==> config.mk <==
export PLATFORM = ihp-sg13g2
export DESIGN_NAME = axis_demux_1_2
export DESIGN_NICKNAME = d
export VERILOG_FILES = /design/src/rtl/axis_pkg.sv /design/src/rtl/axis_fifo2.sv /design/src/rtl/axis_demux_1_2.sv
export SDC_FILE = /design/constraint.sdc
export NUM_CORES = 1
export LEC_CHECK = 0
export ABC_CLOCK_PERIOD_IN_PS = 2000
export BUFFER_PORTS_ARGS = -buffer_cell sg13g2_buf_4
export CORE_ASPECT_RATIO = 0.7
export CORE_UTILIZATION = 30
export CTS_CLUSTER_SIZE = 4
export DETAILED_ROUTE_END_ITERATION = 8
export GPL_ROUTABILITY_DRIVEN = 0
export HOLD_SLACK_MARGIN = 0.02
export SLEW_MARGIN = 10
export SYNTH_ARGS = -nofsm -noshare
export SYNTH_HDL_FRONTEND = slang
export SYNTH_SLANG_ARGS = --single-unit
==> constraint.sdc <==
create_clock -name clk -period 2 [get_ports clk]
set_input_delay 0.4 -clock clk [delete_from_list [all_inputs] [get_ports clk]]
set_output_delay 0.4 -clock clk [all_outputs]
set_load 0.03 [all_outputs]
==> src/rtl/axis_pkg.sv <==
// Shared types and constants for the AXI-Stream 1:2 packet demultiplexer.
package axis_pkg;

  localparam int DATA_WIDTH_DEF = 8;

  typedef enum logic [1:0] {
    IDLE = 2'd0,
    PKT1 = 2'd1,
    PKT2 = 2'd2
  } state_e;

  localparam logic PORT_1 = 1'b0;
  localparam logic PORT_2 = 1'b1;

endpackage

==> src/rtl/axis_fifo2.sv <==
// Two-entry {last, data} skid buffer feeding one master port; entry 0 is always the head.
module axis_fifo2
  import axis_pkg::*;
#(
  parameter int DATA_WIDTH = DATA_WIDTH_DEF
) (
  input  logic                  clk,
  input  logic                  reset,
  input  logic                  push,
  input  logic [DATA_WIDTH-1:0] push_data,
  input  logic                  push_last,
  input  logic                  out_ready,
  output logic [1:0]            count,
  output logic                  out_valid,
  output logic [DATA_WIDTH-1:0] out_data,
  output logic                  out_last
);

  logic [DATA_WIDTH:0] ent_q [2];
  logic [DATA_WIDTH:0] ent_d [2];
  logic [1:0]          count_q;
  logic [1:0]          count_d;
  logic                pop_s;
  logic [DATA_WIDTH:0] new_s;

  // Next-state of the buffer: push appends behind the head, pop shifts entry 1 forward.
  always_comb begin
    ent_d   = ent_q;
    count_d = count_q;
    pop_s   = (count_q != 2'd0) && out_ready;
    new_s   = {push_last, push_data};
    case ({push, pop_s})
      2'b10: begin
        if (count_q == 2'd0) begin
          ent_d[0] = new_s;
          count_d  = 2'd1;
        end else if (count_q == 2'd1) begin
          ent_d[1] = new_s;
          count_d  = 2'd2;
        end else begin
          count_d = count_q;
        end
      end
      2'b01: begin
        ent_d[0] = ent_q[1];
        count_d  = count_q - 2'd1;
      end
      2'b11: begin
        // Simultaneous push/pop keeps the count; the new beat lands behind any survivor.
        if (count_q == 2'd1) begin
          ent_d[0] = new_s;
        end else begin
          ent_d[0] = ent_q[1];
          ent_d[1] = new_s;
        end
      end
      default: begin
        count_d = count_q;
      end
    endcase
  end

  // Buffer storage with synchronous active-low reset.
  always_ff @(posedge clk) begin
    if (!reset) begin
      ent_q[0] <= '0;
      ent_q[1] <= '0;
      count_q  <= 2'd0;
    end else begin
      ent_q   <= ent_d;
      count_q <= count_d;
    end
  end

  assign count     = count_q;
  assign out_valid = (count_q != 2'd0);
  assign out_data  = ent_q[0][DATA_WIDTH-1:0];
  assign out_last  = ent_q[0][DATA_WIDTH];

endmodule

==> src/rtl/axis_demux_1_2.sv <==
// 1:2 AXI-Stream packet demultiplexer: sel is latched at packet start, each output is buffered.
module axis_demux_1_2
  import axis_pkg::*;
#(
  parameter int DATA_WIDTH = DATA_WIDTH_DEF
) (
  input  logic                  clk,
  input  logic                  reset,
  input  logic                  sel,
  input  logic [DATA_WIDTH-1:0] s_data,
  input  logic                  s_valid,
  output logic                  s_ready,
  input  logic                  s_last,
  output logic [DATA_WIDTH-1:0] m_data_1,
  output logic                  m_valid_1,
  input  logic                  m_ready_1,
  output logic                  m_last_1,
  output logic [DATA_WIDTH-1:0] m_data_2,
  output logic                  m_valid_2,
  input  logic                  m_ready_2,
  output logic                  m_last_2
);

  state_e     state_q;
  state_e     state_d;
  logic       dest_s;
  logic       accept_s;
  logic [1:0] count_1_s;
  logic [1:0] count_2_s;

  // Destination and ready: only buffer counts and sel feed s_ready, never m_ready_x.
  always_comb begin
    dest_s = sel;
    case (state_q)
      IDLE:    dest_s = sel;
      PKT1:    dest_s = PORT_1;
      PKT2:    dest_s = PORT_2;
      default: dest_s = sel;
    endcase
    if (dest_s == PORT_1) begin
      s_ready = reset && (count_1_s < 2'd2);
    end else begin
      s_ready = reset && (count_2_s < 2'd2);
    end
    accept_s = s_valid && s_ready;
  end

  // Packet-lock FSM: leaves IDLE on the first non-last beat, returns on the last beat.
  always_comb begin
    state_d = state_q;
    if (accept_s) begin
      case (state_q)
        IDLE: begin
          if (s_last) begin
            state_d = IDLE;
          end else if (dest_s == PORT_2) begin
            state_d = PKT2;
          end else begin
            state_d = PKT1;
          end
        end
        PKT1, PKT2: begin
          if (s_last) begin
            state_d = IDLE;
          end else begin
            state_d = state_q;
          end
        end
        default: state_d = IDLE;
      endcase
    end else begin
      state_d = state_q;
    end
  end

  // State register with synchronous active-low reset.
  always_ff @(posedge clk) begin
    if (!reset) begin
      state_q <= IDLE;
    end else begin
      state_q <= state_d;
    end
  end

  axis_fifo2 #(.DATA_WIDTH(DATA_WIDTH)) u_fifo_1 (
    .clk       (clk),
    .reset     (reset),
    .push      (accept_s && (dest_s == PORT_1)),
    .push_data (s_data),
    .push_last (s_last),
    .out_ready (m_ready_1),
    .count     (count_1_s),
    .out_valid (m_valid_1),
    .out_data  (m_data_1),
    .out_last  (m_last_1)
  );

  axis_fifo2 #(.DATA_WIDTH(DATA_WIDTH)) u_fifo_2 (
    .clk       (clk),
    .reset     (reset),
    .push      (accept_s && (dest_s == PORT_2)),
    .push_data (s_data),
    .push_last (s_last),
    .out_ready (m_ready_2),
    .count     (count_2_s),
    .out_valid (m_valid_2),
    .out_data  (m_data_2),
    .out_last  (m_last_2)
  );

endmodule

==> After elaboration in Yosys (flattened, before gate mapping) <==
Cells that the tools add are included.
{ "totals": {"regBits": 42, "in_bits": 15, "wordCells": 81} }
{ "classes": {"add_sub_neg": 2, "magnitude_cmp": 2, "eq_ne": 19, "muxes": 24, "n_bitwise": 1, "reduce_logical": 26} }
{ "op_table": {"columns": ["cell", "count"], "rows": [
  ["two-way mux 9 bit", 8],
  ["case mux 9 bit (3 select lines)", 2],
  ["case mux 9 bit (2 select lines)", 2],
  ["two-way mux 2 bit", 7],
  ["case mux 2 bit (2 select lines)", 3],
  ["nonzero test 2 bit", 6],
  ["equality test 2 x 1 -> 1 bit, second input constant", 5],
  ["equality test 2 bit, second input constant", 5],
  ["!= test 2 bit, second input constant", 5],
  ["AND reduction 2 bit", 5],
  ["logical AND 1 bit", 7],
  ["logical NOT 2 bit", 3],
  ["!= test 3 x 1 -> 1 bit, second input constant", 2],
  ["AND reduction 3 bit", 2],
  ["nonzero test 3 bit", 2],
  ["less-than comparator 2 bit, second input constant", 2],
  ["!= test 2 x 1 -> 1 bit, second input constant", 2],
  ["subtractor 2 x 1 -> 2 bit, second input constant", 2],
  ["case mux 1 bit (2 select lines)", 1],
  ["OR reduction 2 bit", 1],
  ["two-way mux 1 bit", 1],
  ["inverter 1 bit", 1]
]} }

==> Logic depth before layout (Yosys ltp) <==
Gate-level depths: netlist of run 1.
{ "logic_depth": {"depth_word": 8, "ltp_mapped": 7} }

==> Cells and area by module <==
A second synthesis of run 1 with hierarchy kept.
{ "unflattened": {"hier_cells": 340, "hier_area_um2": 5067.4} }
{ "by_module_without_submodules": {"columns": ["module", "instances", "cells_per_inst", "area_per_inst_um2", "seq_area_each_um2"], "rows": [
  ["axis_fifo2", 2, 155, 2344.1, 979.8],
  ["axis_demux_1_2", 1, 30, 379.1, 98.0]
]} }

==> Worst setup path before layout of run 1 <==
No wires, ideal clock.
{ "synth_path": {"path_kind": "input -> output", "startpoint": "in sel", "endpoint": "out s_ready", "arrival_time_ns": 1.078, "required_time_ns": 1.600, "path_slack_ns": 0.522, "path_stages": 4, "n_path_buf": 0, "cell_sequence": "or2_1 > a21oi_1 > mux2_1 > nor2_1"} }
{ "synth_between": {"elab_chain_cells": 2} }
{ "synth_lines": {"columns": ["item", "line", "source"], "rows": [
  ["from (decl)", "axis_demux_1_2.sv:9", "input logic sel,"],
  ["case mux 1 bit (2 select lines)", "axis_demux_1_2.sv:34", "case (state_q)"],
  ["two-way mux 1 bit", "axis_demux_1_2.sv:40", "if (dest_s == PORT_1) begin"],
  ["to (decl)", "axis_demux_1_2.sv:12", "output logic s_ready,"]
]} }
No other way between the ends.

==> Worst setup path in the final report of run 1 <==
Same ends and word-level chain as after synthesis.

==> key figures, run 1 <==
Pwr
  – VDD IR max: 4.12 mV
  – Pwr dens: 387 mW/mm2
  – Leak: 0.528 uW

Synthesis
  – Synth area leaders: dfrbpq_1 (50%), a21oi_1 (4.8%), nor2_1 (4.8%)
  – Synthesized cell area: 0.00412 mm2
  – Top-area cell type share of the netlist area: 49.9%
  – Cell taking the most area after synthesis: dfrbpq_1
  – Mapped Cells: 261
  – Post-synthesis sequential area ratio: 49.9%
  – Syn. warnings: 1
  – Yosys reg bits: 42
  – Syn avg cell area: 15.8 um2
  – Library cells used by synthesis: 25

Floorplan
  – Initial core utilization: 31.2%
  – Placeable Area: 0.0132 mm2
  – IO Pins: 36
  – Chip width: 175 um
  – Chip height: 133 um
  – Tapcells: 0
  – Die area: 0.0233 mm2
  – Cell row count: 25

STA
  – Slew margin rel.: 82.7%
  – Pins Over Slew Limit: 0
  – Measured slew at the worst slew-check pin: 0.434 ns
  – Final hold viol count: 0
  – Hold_ws: 0.301 ns
  – Setup ws final: 0.419 ns
  – Setup TNS: 0 ns
  – Final period utilization: 79.1%
  – RSZ-0062 raised after global routing: false
  – Max-fanout violation count: 0
  – Clock Skews: 0.00465 ns
  – Crit path time final: 1.58 ns
  – Fmax: 0.632 GHz
  – Finish-stage setup viols: 0

Global routing
  – First-pass GRT wire length: 12.8 mm
  – Metal4 usage in global routing: 0%
  – Initial antenna violation count: 0
  – Pin count of the biggest net entering global routing: 9
  – Total global routing overflow: 0
  – Metal2 GRT Util: 10.8%
  – Vias in the first global route: 1987
  – GRT Max-Usage Layer: Metal2
  – Tot GR Track Use: 4.86%
  – Metal3 usage: 8.80%

CTS
  – Max Buffers Root-to-Sink: 2
  – Setup bufs post-CTS: 0
  – Post-cts hold buffer count: 0
  – Worst-Skew Late Latency: 0.17 ns
  – Num CTS Buffers: 9
  – CTS tree: done
  – TritonCTS Sinks: 42
  – Clock Pin Slew Worst Setup and Hold Paths: 0.03 ns
  – Clock tree root buffer cell: buf_8
  – CTS H-tree lvls: 3
  – Gates resized, CTS repair: 0

Placement
  – Port Buffer Count: 35
  – Dpl ws: 0.364 ns
  – DP HPWL: 6.18 mm
  – Placed cell count: 326

Drt
  – Post-DRT Antenna Nets: 0
  – First DRT Iteration DRCs: 66
  – Pre-antenna DRT Iters: 4
  – Post-Route WL: 7.87 mm
  – Drt via density: 5.44
  – Post-route DRC: 0
  – Via count: 1855
  – WL/cell: 23.1 um

Critical path
  – Worst-path maximum fanout: 4
  – CP arrival: 1.18 ns
  – R2r setup slk: 0.58 ns
  – Setup crit start kind: input port
  – Critical Path End Type: output port
  – CP most frequent cell: buf_4
  – CP Data Required Time: 1.60 ns
  – Critical path class: input port to output port
  – Critical path, cell by cell: buf_4 -> or2_1 -> a21oi_1 -> mux2_1 -> nor2_1 -> buf_4
  – CP peak stage delay: 0.23 ns
  – CP max-delay cell: mux2_1

Run
  – Maximum Capacitance Violations: 0

Finish
  – Fin nets: 352
  – Total inserted antenna cells: 0
  – Share of post-route cells with drive strength above 1: 14.1%
  – Final Non-Filler Cells: 341
  – Area Growth Syn to Fin: 23.2%
  – Final core utilization: 38.5%

Status
  – Status: complete, no violations

Worst hold path
  – Worst hold path class: flop to flop
[cells in the mapped netlist]
cell type,number
a221oi_1,12
nor3_1,15
dfrbpq_1,42
o21ai_1,11
or3_1,1
and2_1,6
inv_1,14
tiehi,1
nor4_1,6
and3_1,1
nand3b_1,5
buf_1,26
nor2b_1,6
nand2_1,22
a21o_1,4
or2_1,4
nand3_1,2
nor2_1,27
nor4_2,3
a21oi_1,22
mux2_1,10
buf_4,1
nand2b_1,18
buf_8,1
a22oi_1,1
[state kept, by name (all words and copies together), names as in the netlist]
register,flops
u_fifo_1.ent_q,9
u_fifo_2.ent_q,9
u_fifo_1.out_data,8
u_fifo_2.out_data,8
state_q,2
u_fifo_1.count,2
u_fifo_2.count,2
u_fifo_1.out_last,1
u_fifo_2.out_last,1
[cells in the final DEF, fill, tap and decap left out]
| master | netlist | final |
|---|---|---|
| nor3_1 | 15 | 15 |
| nor2b_1 | 6 | 6 |
| and2_1 | 6 | 6 |
| inv_1 | 14 | 20 |
| dfrbpq_1 | 42 | 42 |
| tiehi | 1 | 42 |
| nor2_1 | 27 | 27 |
| or3_1 | 1 | 1 |
| buf_1 | 26 | 16 |
| a21o_1 | 4 | 4 |
| nand2_1 | 22 | 22 |
| nand3b_1 | 5 | 5 |
| buf_8 | 1 | 9 |
| o21ai_1 | 11 | 11 |
| buf_4 | 1 | 36 |
| mux2_1 | 10 | 10 |
| nand2b_1 | 18 | 18 |
| a22oi_1 | 1 | 1 |
| nor4_2 | 3 | 3 |
| nand3_1 | 2 | 2 |
| a221oi_1 | 12 | 12 |
| or2_1 | 4 | 4 |
| nor4_1 | 6 | 6 |
| a21oi_1 | 22 | 22 |
| and3_1 | 1 | 1 |
[through the flow]
stage,instance area (um2),power (uW)
floorplan,4420,1330
global placement,4830,1410
detailed placement,4830,1410
CTS,5080,1990
global route,5080,2040
finish,5080,1970
[critical path, delay by kind of cell]
family / cells / cell delay (ns)
mux: 1 / 0.23
simple gates: 2 / 0.19
compound gates: 1 / 0.16
buf+inv: 2 / 0.18
[per-layer routing]
layer	wire length [um]	share of wire, %
Metal2	3840	49
Metal3	3990	51
Metal4	33	0.42
Metal5	0	0
[where the power goes]
part | switching [uW] | total [uW] | internal (uW)
logic | 119 | 203 | 83.8
clock network | 226 | 566 | 339
registers | 14.1 | 1200 | 1180
[final cells by class]
class | instances | area, um2
fillers | 847 | 8120
clock inverters | 6 | 32.7
clock buffers | 9 | 212
inverters | 14 | 76.2
repair buffers | 52 | 639
flip-flops and latches | 42 | 2060
multi-input cells | 176 | 1750
tie cells | 42 | 305
[final timing paths]
kind                     endpoint               from  depth (start not counted)
max                       s_ready                sel                          6
min             u_fifo_2.ent_q[3]  u_fifo_2.ent_q[3]                          2
max reg2reg  u_fifo_1.out_data[3]         state_q[1]                          6
min reg2reg     u_fifo_2.ent_q[3]  u_fifo_2.ent_q[3]                          2
[logic make-up after synthesis]
group | Yosys count | synth area share, %
other | 1 | 0.176
flip-flops | 42 | 49.9
AND/OR/NAND/NOR | 116 | 25.2
buffers and inverters | 42 | 7.35
AO/OA/AOI/OAI | 50 | 13.0
multiplexers | 10 | 4.40
Power figures use the tool's default switching activity.
==> run 2, diff against run 1 <==
--- a/config.mk
+++ b/config.mk
@@ -5,7 +5,7 @@
 export SDC_FILE = /design/constraint.sdc
 export NUM_CORES = 1
 export LEC_CHECK = 0
-export ABC_CLOCK_PERIOD_IN_PS = 2000
+export ABC_CLOCK_PERIOD_IN_PS = 1700
 export BUFFER_PORTS_ARGS = -buffer_cell sg13g2_buf_4
 export CORE_ASPECT_RATIO = 0.7
 export CORE_UTILIZATION = 30
==> constraint.sdc (replaced) <==
create_clock -name clk -period 1.7 [get_ports clk]
set_input_delay 0.34 -clock clk [delete_from_list [all_inputs] [get_ports clk]]
set_output_delay 0.34 -clock clk [all_outputs]
set_load 0.03 [all_outputs]
==> key figures, run 2 (same netlist as run 1, synthesis figures left out) <==
Status
  – Status: complete, no violations

Drt
  – Post-route DRC: 0
  – Routed wl Metal4: 5 um
  – Post-Route WL: 8.02 mm
  – Via count: 1889
  – First DRT Iteration DRCs: 51
  – Pre-antenna DRT Iters: 4
  – Drt via density: 5.41
  – DR WL Metal3: 4.02 mm
  – Wl on Metal2: 4.00 mm
  – WL/cell: 23.0 um
  – Post-DRT Antenna Nets: 0

STA
  – Finish-stage setup viols: 0
  – Final hold viol count: 0
  – Slew margin rel.: 86.7%
  – Setup TNS: 0 ns
  – Max-fanout violation count: 0
  – Pins Over Slew Limit: 0
  – Clock Skews: 0.00346 ns
  – Crit path time final: 1.46 ns
  – RSZ-0062 raised after global routing: false
  – Fmax: 0.687 GHz
  – Final period utilization: 85.6%
  – Measured slew at the worst slew-check pin: 0.334 ns

CTS
  – Setup bufs post-CTS: 0
  – Gates resized, CTS repair: 0
  – Worst-Skew Late Latency: 0.17 ns
  – Num CTS Buffers: 9
  – CTS H-tree lvls: 3
  – Max Buffers Root-to-Sink: 2
  – CTS tree: done
  – Post-cts hold buffer count: 0
  – Clock Pin Slew Worst Setup and Hold Paths: 0.03 ns
  – TritonCTS Sinks: 42
  – Clock tree root buffer cell: buf_8

Floorplan
  – Chip height: 133 um
  – Tapcells: 0
  – Placeable Area: 0.0132 mm2
  – Chip width: 175 um
  – Cell row count: 25
  – Initial core utilization: 31.2%
  – IO Pins: 36
  – Die area: 0.0233 mm2

Finish
  – Highest-count cells in the layout ignoring fill and taps: dfrbpq_1 (42), tiehi (42), buf_4 (36)
  – Top Registers: u_fifo_1.ent_q: 9 flops, u_fifo_2.ent_q: 9 flops
  – # fillers: 849
  – Fin nets: 360
  – Final core utilization: 38.9%
  – Multi-input gate area: 0.00175 mm2
  – Area Growth Syn to Fin: 24.6%
  – Share of post-route cells with drive strength above 1: 14.0%
  – Register area: 0.00206 mm2
  – Total inserted antenna cells: 0

Placement
  – Port Buffer Count: 35
  – DP HPWL: 6.30 mm

Critical path
  – Critical path, cell by cell: buf_4 -> or2_1 -> a21oi_1 -> mux2_1 -> nor2_1 -> buf_4
  – CP max-delay cell: mux2_1
  – CP Data Required Time: 1.36 ns
  – Worst-path maximum fanout: 4
  – CP peak stage delay: 0.23 ns
  – CP arrival: 1.12 ns
  – Critical path class: input port to output port
  – CP most frequent cell: buf_4
  – Setup crit start kind: input port
  – Critical Path End Type: output port

Run
  – Maximum Capacitance Violations: 0

Global routing
  – Vias in the first global route: 2090
  – Initial antenna violation count: 0
  – Pin count of the biggest net entering global routing: 9
  – First-pass GRT wire length: 12.9 mm
  – Total global routing overflow: 0
  – Tot GR Track Use: 4.94%

Pwr
  – Leak: 0.525 uW
  – VDD IR max: 4.16 mV
  – Pwr dens: 452 mW/mm2

Worst hold path
  – Worst hold path class: flop to flop
-- run 2: changes by cell type in the layout (fill, tap and decap cells not counted), sizes merged --
| cell | previous run | this run |
|---|---|---|
| buf | 61 | 69 |
-- run 2: final timing paths --
path | cells after the start | slack, ns | from | end
worst max-delay path | 6 | 0.24 | sel | s_ready
worst min-delay path | 2 | 0.30 | u_fifo_2.ent_q[1] | u_fifo_2.ent_q[1]
worst max register to register | 7 | 0.38 | state_q[1] | u_fifo_2.out_data[0]
worst min register to register | 2 | 0.30 | u_fifo_2.ent_q[1] | u_fifo_2.ent_q[1]
-- run 2: stage by stage --
step / setup WS (ns) / instances / total power, uW / cell area [um2] / hold WS (ns)
after detailed placement: 0.162 / 334 / 1660 / 4890 / 0.296
after CTS: 0.243 / 349 / 2340 / 5140 / 0.305
after global placement: 0.174 / 334 / 1660 / 4890 / 0.292
after floorplan: 0.319 / 302 / 1570 / 4420 / 0.281
after global routing: 0.156 / 349 / 2410 / 5140 / 0.321
final: 0.244 / 349 / 2320 / 5140 / 0.305
-- run 2: cell type report --
cell class                 count  share of cell area [%]
multi-input combinational    176                    34.2
sequential                    42                    40.1
tie                           42                    5.93
timing repair buffer          60                    13.6
clock inverter                 6                   0.636
clock buffer                   9                    4.13
inverter                      14                    1.48
-- run 2: power breakdown --
group	total [uW]	switching [uW]	internal (uW)
registers	1410	17.0	1390
logic	241	141	100
clock network	669	270	399
total	2320	427	1890
-- run 2: worst max-delay path, delay by kind of cell --
kind | cells | cell delay [ns]
AOI/OAI and AO/OA | 1 | 0.16
and+or+nand+nor | 2 | 0.20
buffers and inverters | 2 | 0.18
muxes | 1 | 0.23
-- run 2: layer usage --
| layer | share of wire (%) | GRT usage [%] | up-vias |
|---|---|---|---|
| Metal1 | - | - | 1050 |
| Metal2 | 50 | 10.6 | 835 |
| Metal3 | 50 | 9.27 | 4 |
| Metal4 | 0.062 | 0 | 0 |
| Metal5 | 0 | 0 | - |
==> run 3, diff against run 2 <==
--- a/config.mk
+++ b/config.mk
@@ -13,6 +13,7 @@
 export DETAILED_ROUTE_END_ITERATION = 8
 export GPL_ROUTABILITY_DRIVEN = 0
 export HOLD_SLACK_MARGIN = 0.02
+export RECOVER_POWER = 50
 export SLEW_MARGIN = 10
 export SYNTH_ARGS = -nofsm -noshare
 export SYNTH_HDL_FRONTEND = slang
==> key figures, run 3 (same netlist as run 1, synthesis figures left out) <==
CTS
  – Gates resized, CTS repair: 0
  – CTS H-tree lvls: 3
  – Setup bufs post-CTS: 0
  – Max Buffers Root-to-Sink: 2
  – Num CTS Buffers: 9
  – CTS tree: done
  – Post-cts hold buffer count: 0
  – Worst-Skew Late Latency: 0.17 ns
  – Clock tree root buffer cell: buf_8
  – TritonCTS Sinks: 42
  – Clock Pin Slew Worst Setup and Hold Paths: 0.03 ns

Finish
  – Top Registers: u_fifo_1.ent_q: 9 flops, u_fifo_2.ent_q: 9 flops
  – Most common cell after layout, fill and taps aside: buf_1
  – Share of post-route cells with drive strength above 1: 8.02%
  – # fillers: 865
  – Fin nets: 360
  – Total inserted antenna cells: 0
  – Register area: 0.00206 mm2
  – Multi-input gate area: 0.00174 mm2
  – Area Growth Syn to Fin: 20.8%
  – Highest-count cells in the layout ignoring fill and taps: buf_1 (43), dfrbpq_1 (42), tiehi (42)
  – Final core utilization: 37.7%

Critical path
  – CP Data Required Time: 1.75 ns
  – R2r setup slk: 0.24 ns
  – Setup crit start kind: input port
  – Critical path capture point: u_fifo_1.ent_q[7]
  – CP arrival: 1.53 ns
  – Worst setup path startpoint: sel
  – FF-to-FF End: u_fifo_1.ent_q[7]
  – R2R cell count: 7
  – Critical Path End Type: flop
  – Worst-path maximum fanout: 8
  – Reg2reg start: state_q[1]
  – Critical path class: input port to flop

Floorplan
  – Tapcells: 0
  – Die area: 0.0233 mm2
  – IO Pins: 36
  – Initial core utilization: 31.2%
  – Chip width: 175 um
  – Cell row count: 25
  – Placeable Area: 0.0132 mm2
  – Chip height: 133 um

STA
  – Finish-stage setup viols: 0
  – Setup ws final: 0.217 ns
  – Fmax: 0.674 GHz
  – Clock Skews: 0.00359 ns
  – Max-fanout violation count: 0
  – Pins Over Slew Limit: 0
  – Slew margin rel.: 84.0%
  – Setup TNS: 0 ns
  – RSZ-0062 raised after global routing: false
  – Final period utilization: 87.3%
  – Hold_ws: 0.304 ns
  – Final hold viol count: 0
  – Measured slew at the worst slew-check pin: 0.401 ns
  – Crit path time final: 1.48 ns

Drt
  – DR WL Metal3: 4.03 mm
  – Post-Route WL: 8.05 mm
  – First DRT Iteration DRCs: 59
  – WL/cell: 23.1 um
  – Post-DRT Antenna Nets: 0
  – Drt via density: 5.44
  – Routed wl Metal4: 0 um
  – Wl on Metal2: 4.02 mm
  – Via count: 1897
  – Post-route DRC: 0
  – Pre-antenna DRT Iters: 4

Pwr
  – Leak: 0.529 uW
  – Pwr dens: 461 mW/mm2
  – VDD IR max: 4.23 mV

Status
  – Status: complete, no violations

Global routing
  – Vias in the first global route: 2090
  – Tot GR Track Use: 4.94%
  – Total global routing overflow: 0
  – Initial antenna violation count: 0
  – First-pass GRT wire length: 12.9 mm
  – Pin count of the biggest net entering global routing: 9

Worst hold path
  – Worst hold path class: flop to flop

Placement
  – DP HPWL: 6.30 mm
  – Dpl ws: 0.162 ns
  – Port Buffer Count: 35

Run
  – Maximum Capacitance Violations: 0
## run 3: cell types whose count changed in the layout (fill, tap and decap cells not counted)
cell / delta
nor4_1: +1
nor4_2: -1
buf_1: +20
buf_4: -20
## run 3: per-layer routing
metal	GRT usage [%]	share of wire (%)	vias up
Metal3	9.27	50	0
Metal2	10.6	50	848
Metal1	-	-	1049
Metal5	0	0	-
Metal4	0	0	0
## run 3: worst min path at each step
stage | startpoint | to | cells after the start | slack (ns)
6_report | u_fifo_2.ent_q[1] | u_fifo_2.ent_q[1] | 2 | 0.30
5_1_grt | u_fifo_2.ent_q[1] | u_fifo_2.ent_q[1] | 2 | 0.32
4_1_cts | u_fifo_2.ent_q[1] | u_fifo_2.ent_q[1] | 2 | 0.31
3_5_place_dp | u_fifo_2.ent_q[1] | u_fifo_2.ent_q[1] | 2 | 0.30
3_3_place_gp | u_fifo_1.ent_q[6] | u_fifo_1.ent_q[6] | 2 | 0.29
2_1_floorplan | u_fifo_2.ent_q[3] | u_fifo_2.ent_q[3] | 2 | 0.28
## run 3: critical path: stages
cell and delay (ns):
buf_4 0.06, or2_1 0.12, a21o_1 0.17, nor4_1 0.36, buf_4 0.24, buf_1 0.09
nand2b_1 0.07, a21oi_1 0.08
## run 3: layout make-up
class,instances,area share (%)
clock buffer,9,4.26
clock inverter,6,0.656
inverter,14,1.53
multi-input combinational,176,35.0
sequential,42,41.3
tie,42,6.12
timing repair buffer,60,11.1
## run 3: report_power, final
part	total [uW]	switching, uW	internal [uW]
Combinational	217	140	76.6
Sequential	1410	14.9	1390
Clock	670	270	399
Total	2290	425	1870
## run 3: per-stage QoR
step | power (uW) | cells | cell area [um2]
final | 2290 | 349 | 4980
after global routing | 2390 | 349 | 4980
after CTS | 2340 | 349 | 5140
after detailed placement | 1660 | 334 | 4890
after global placement | 1660 | 334 | 4890
after floorplan | 1570 | 302 | 4420
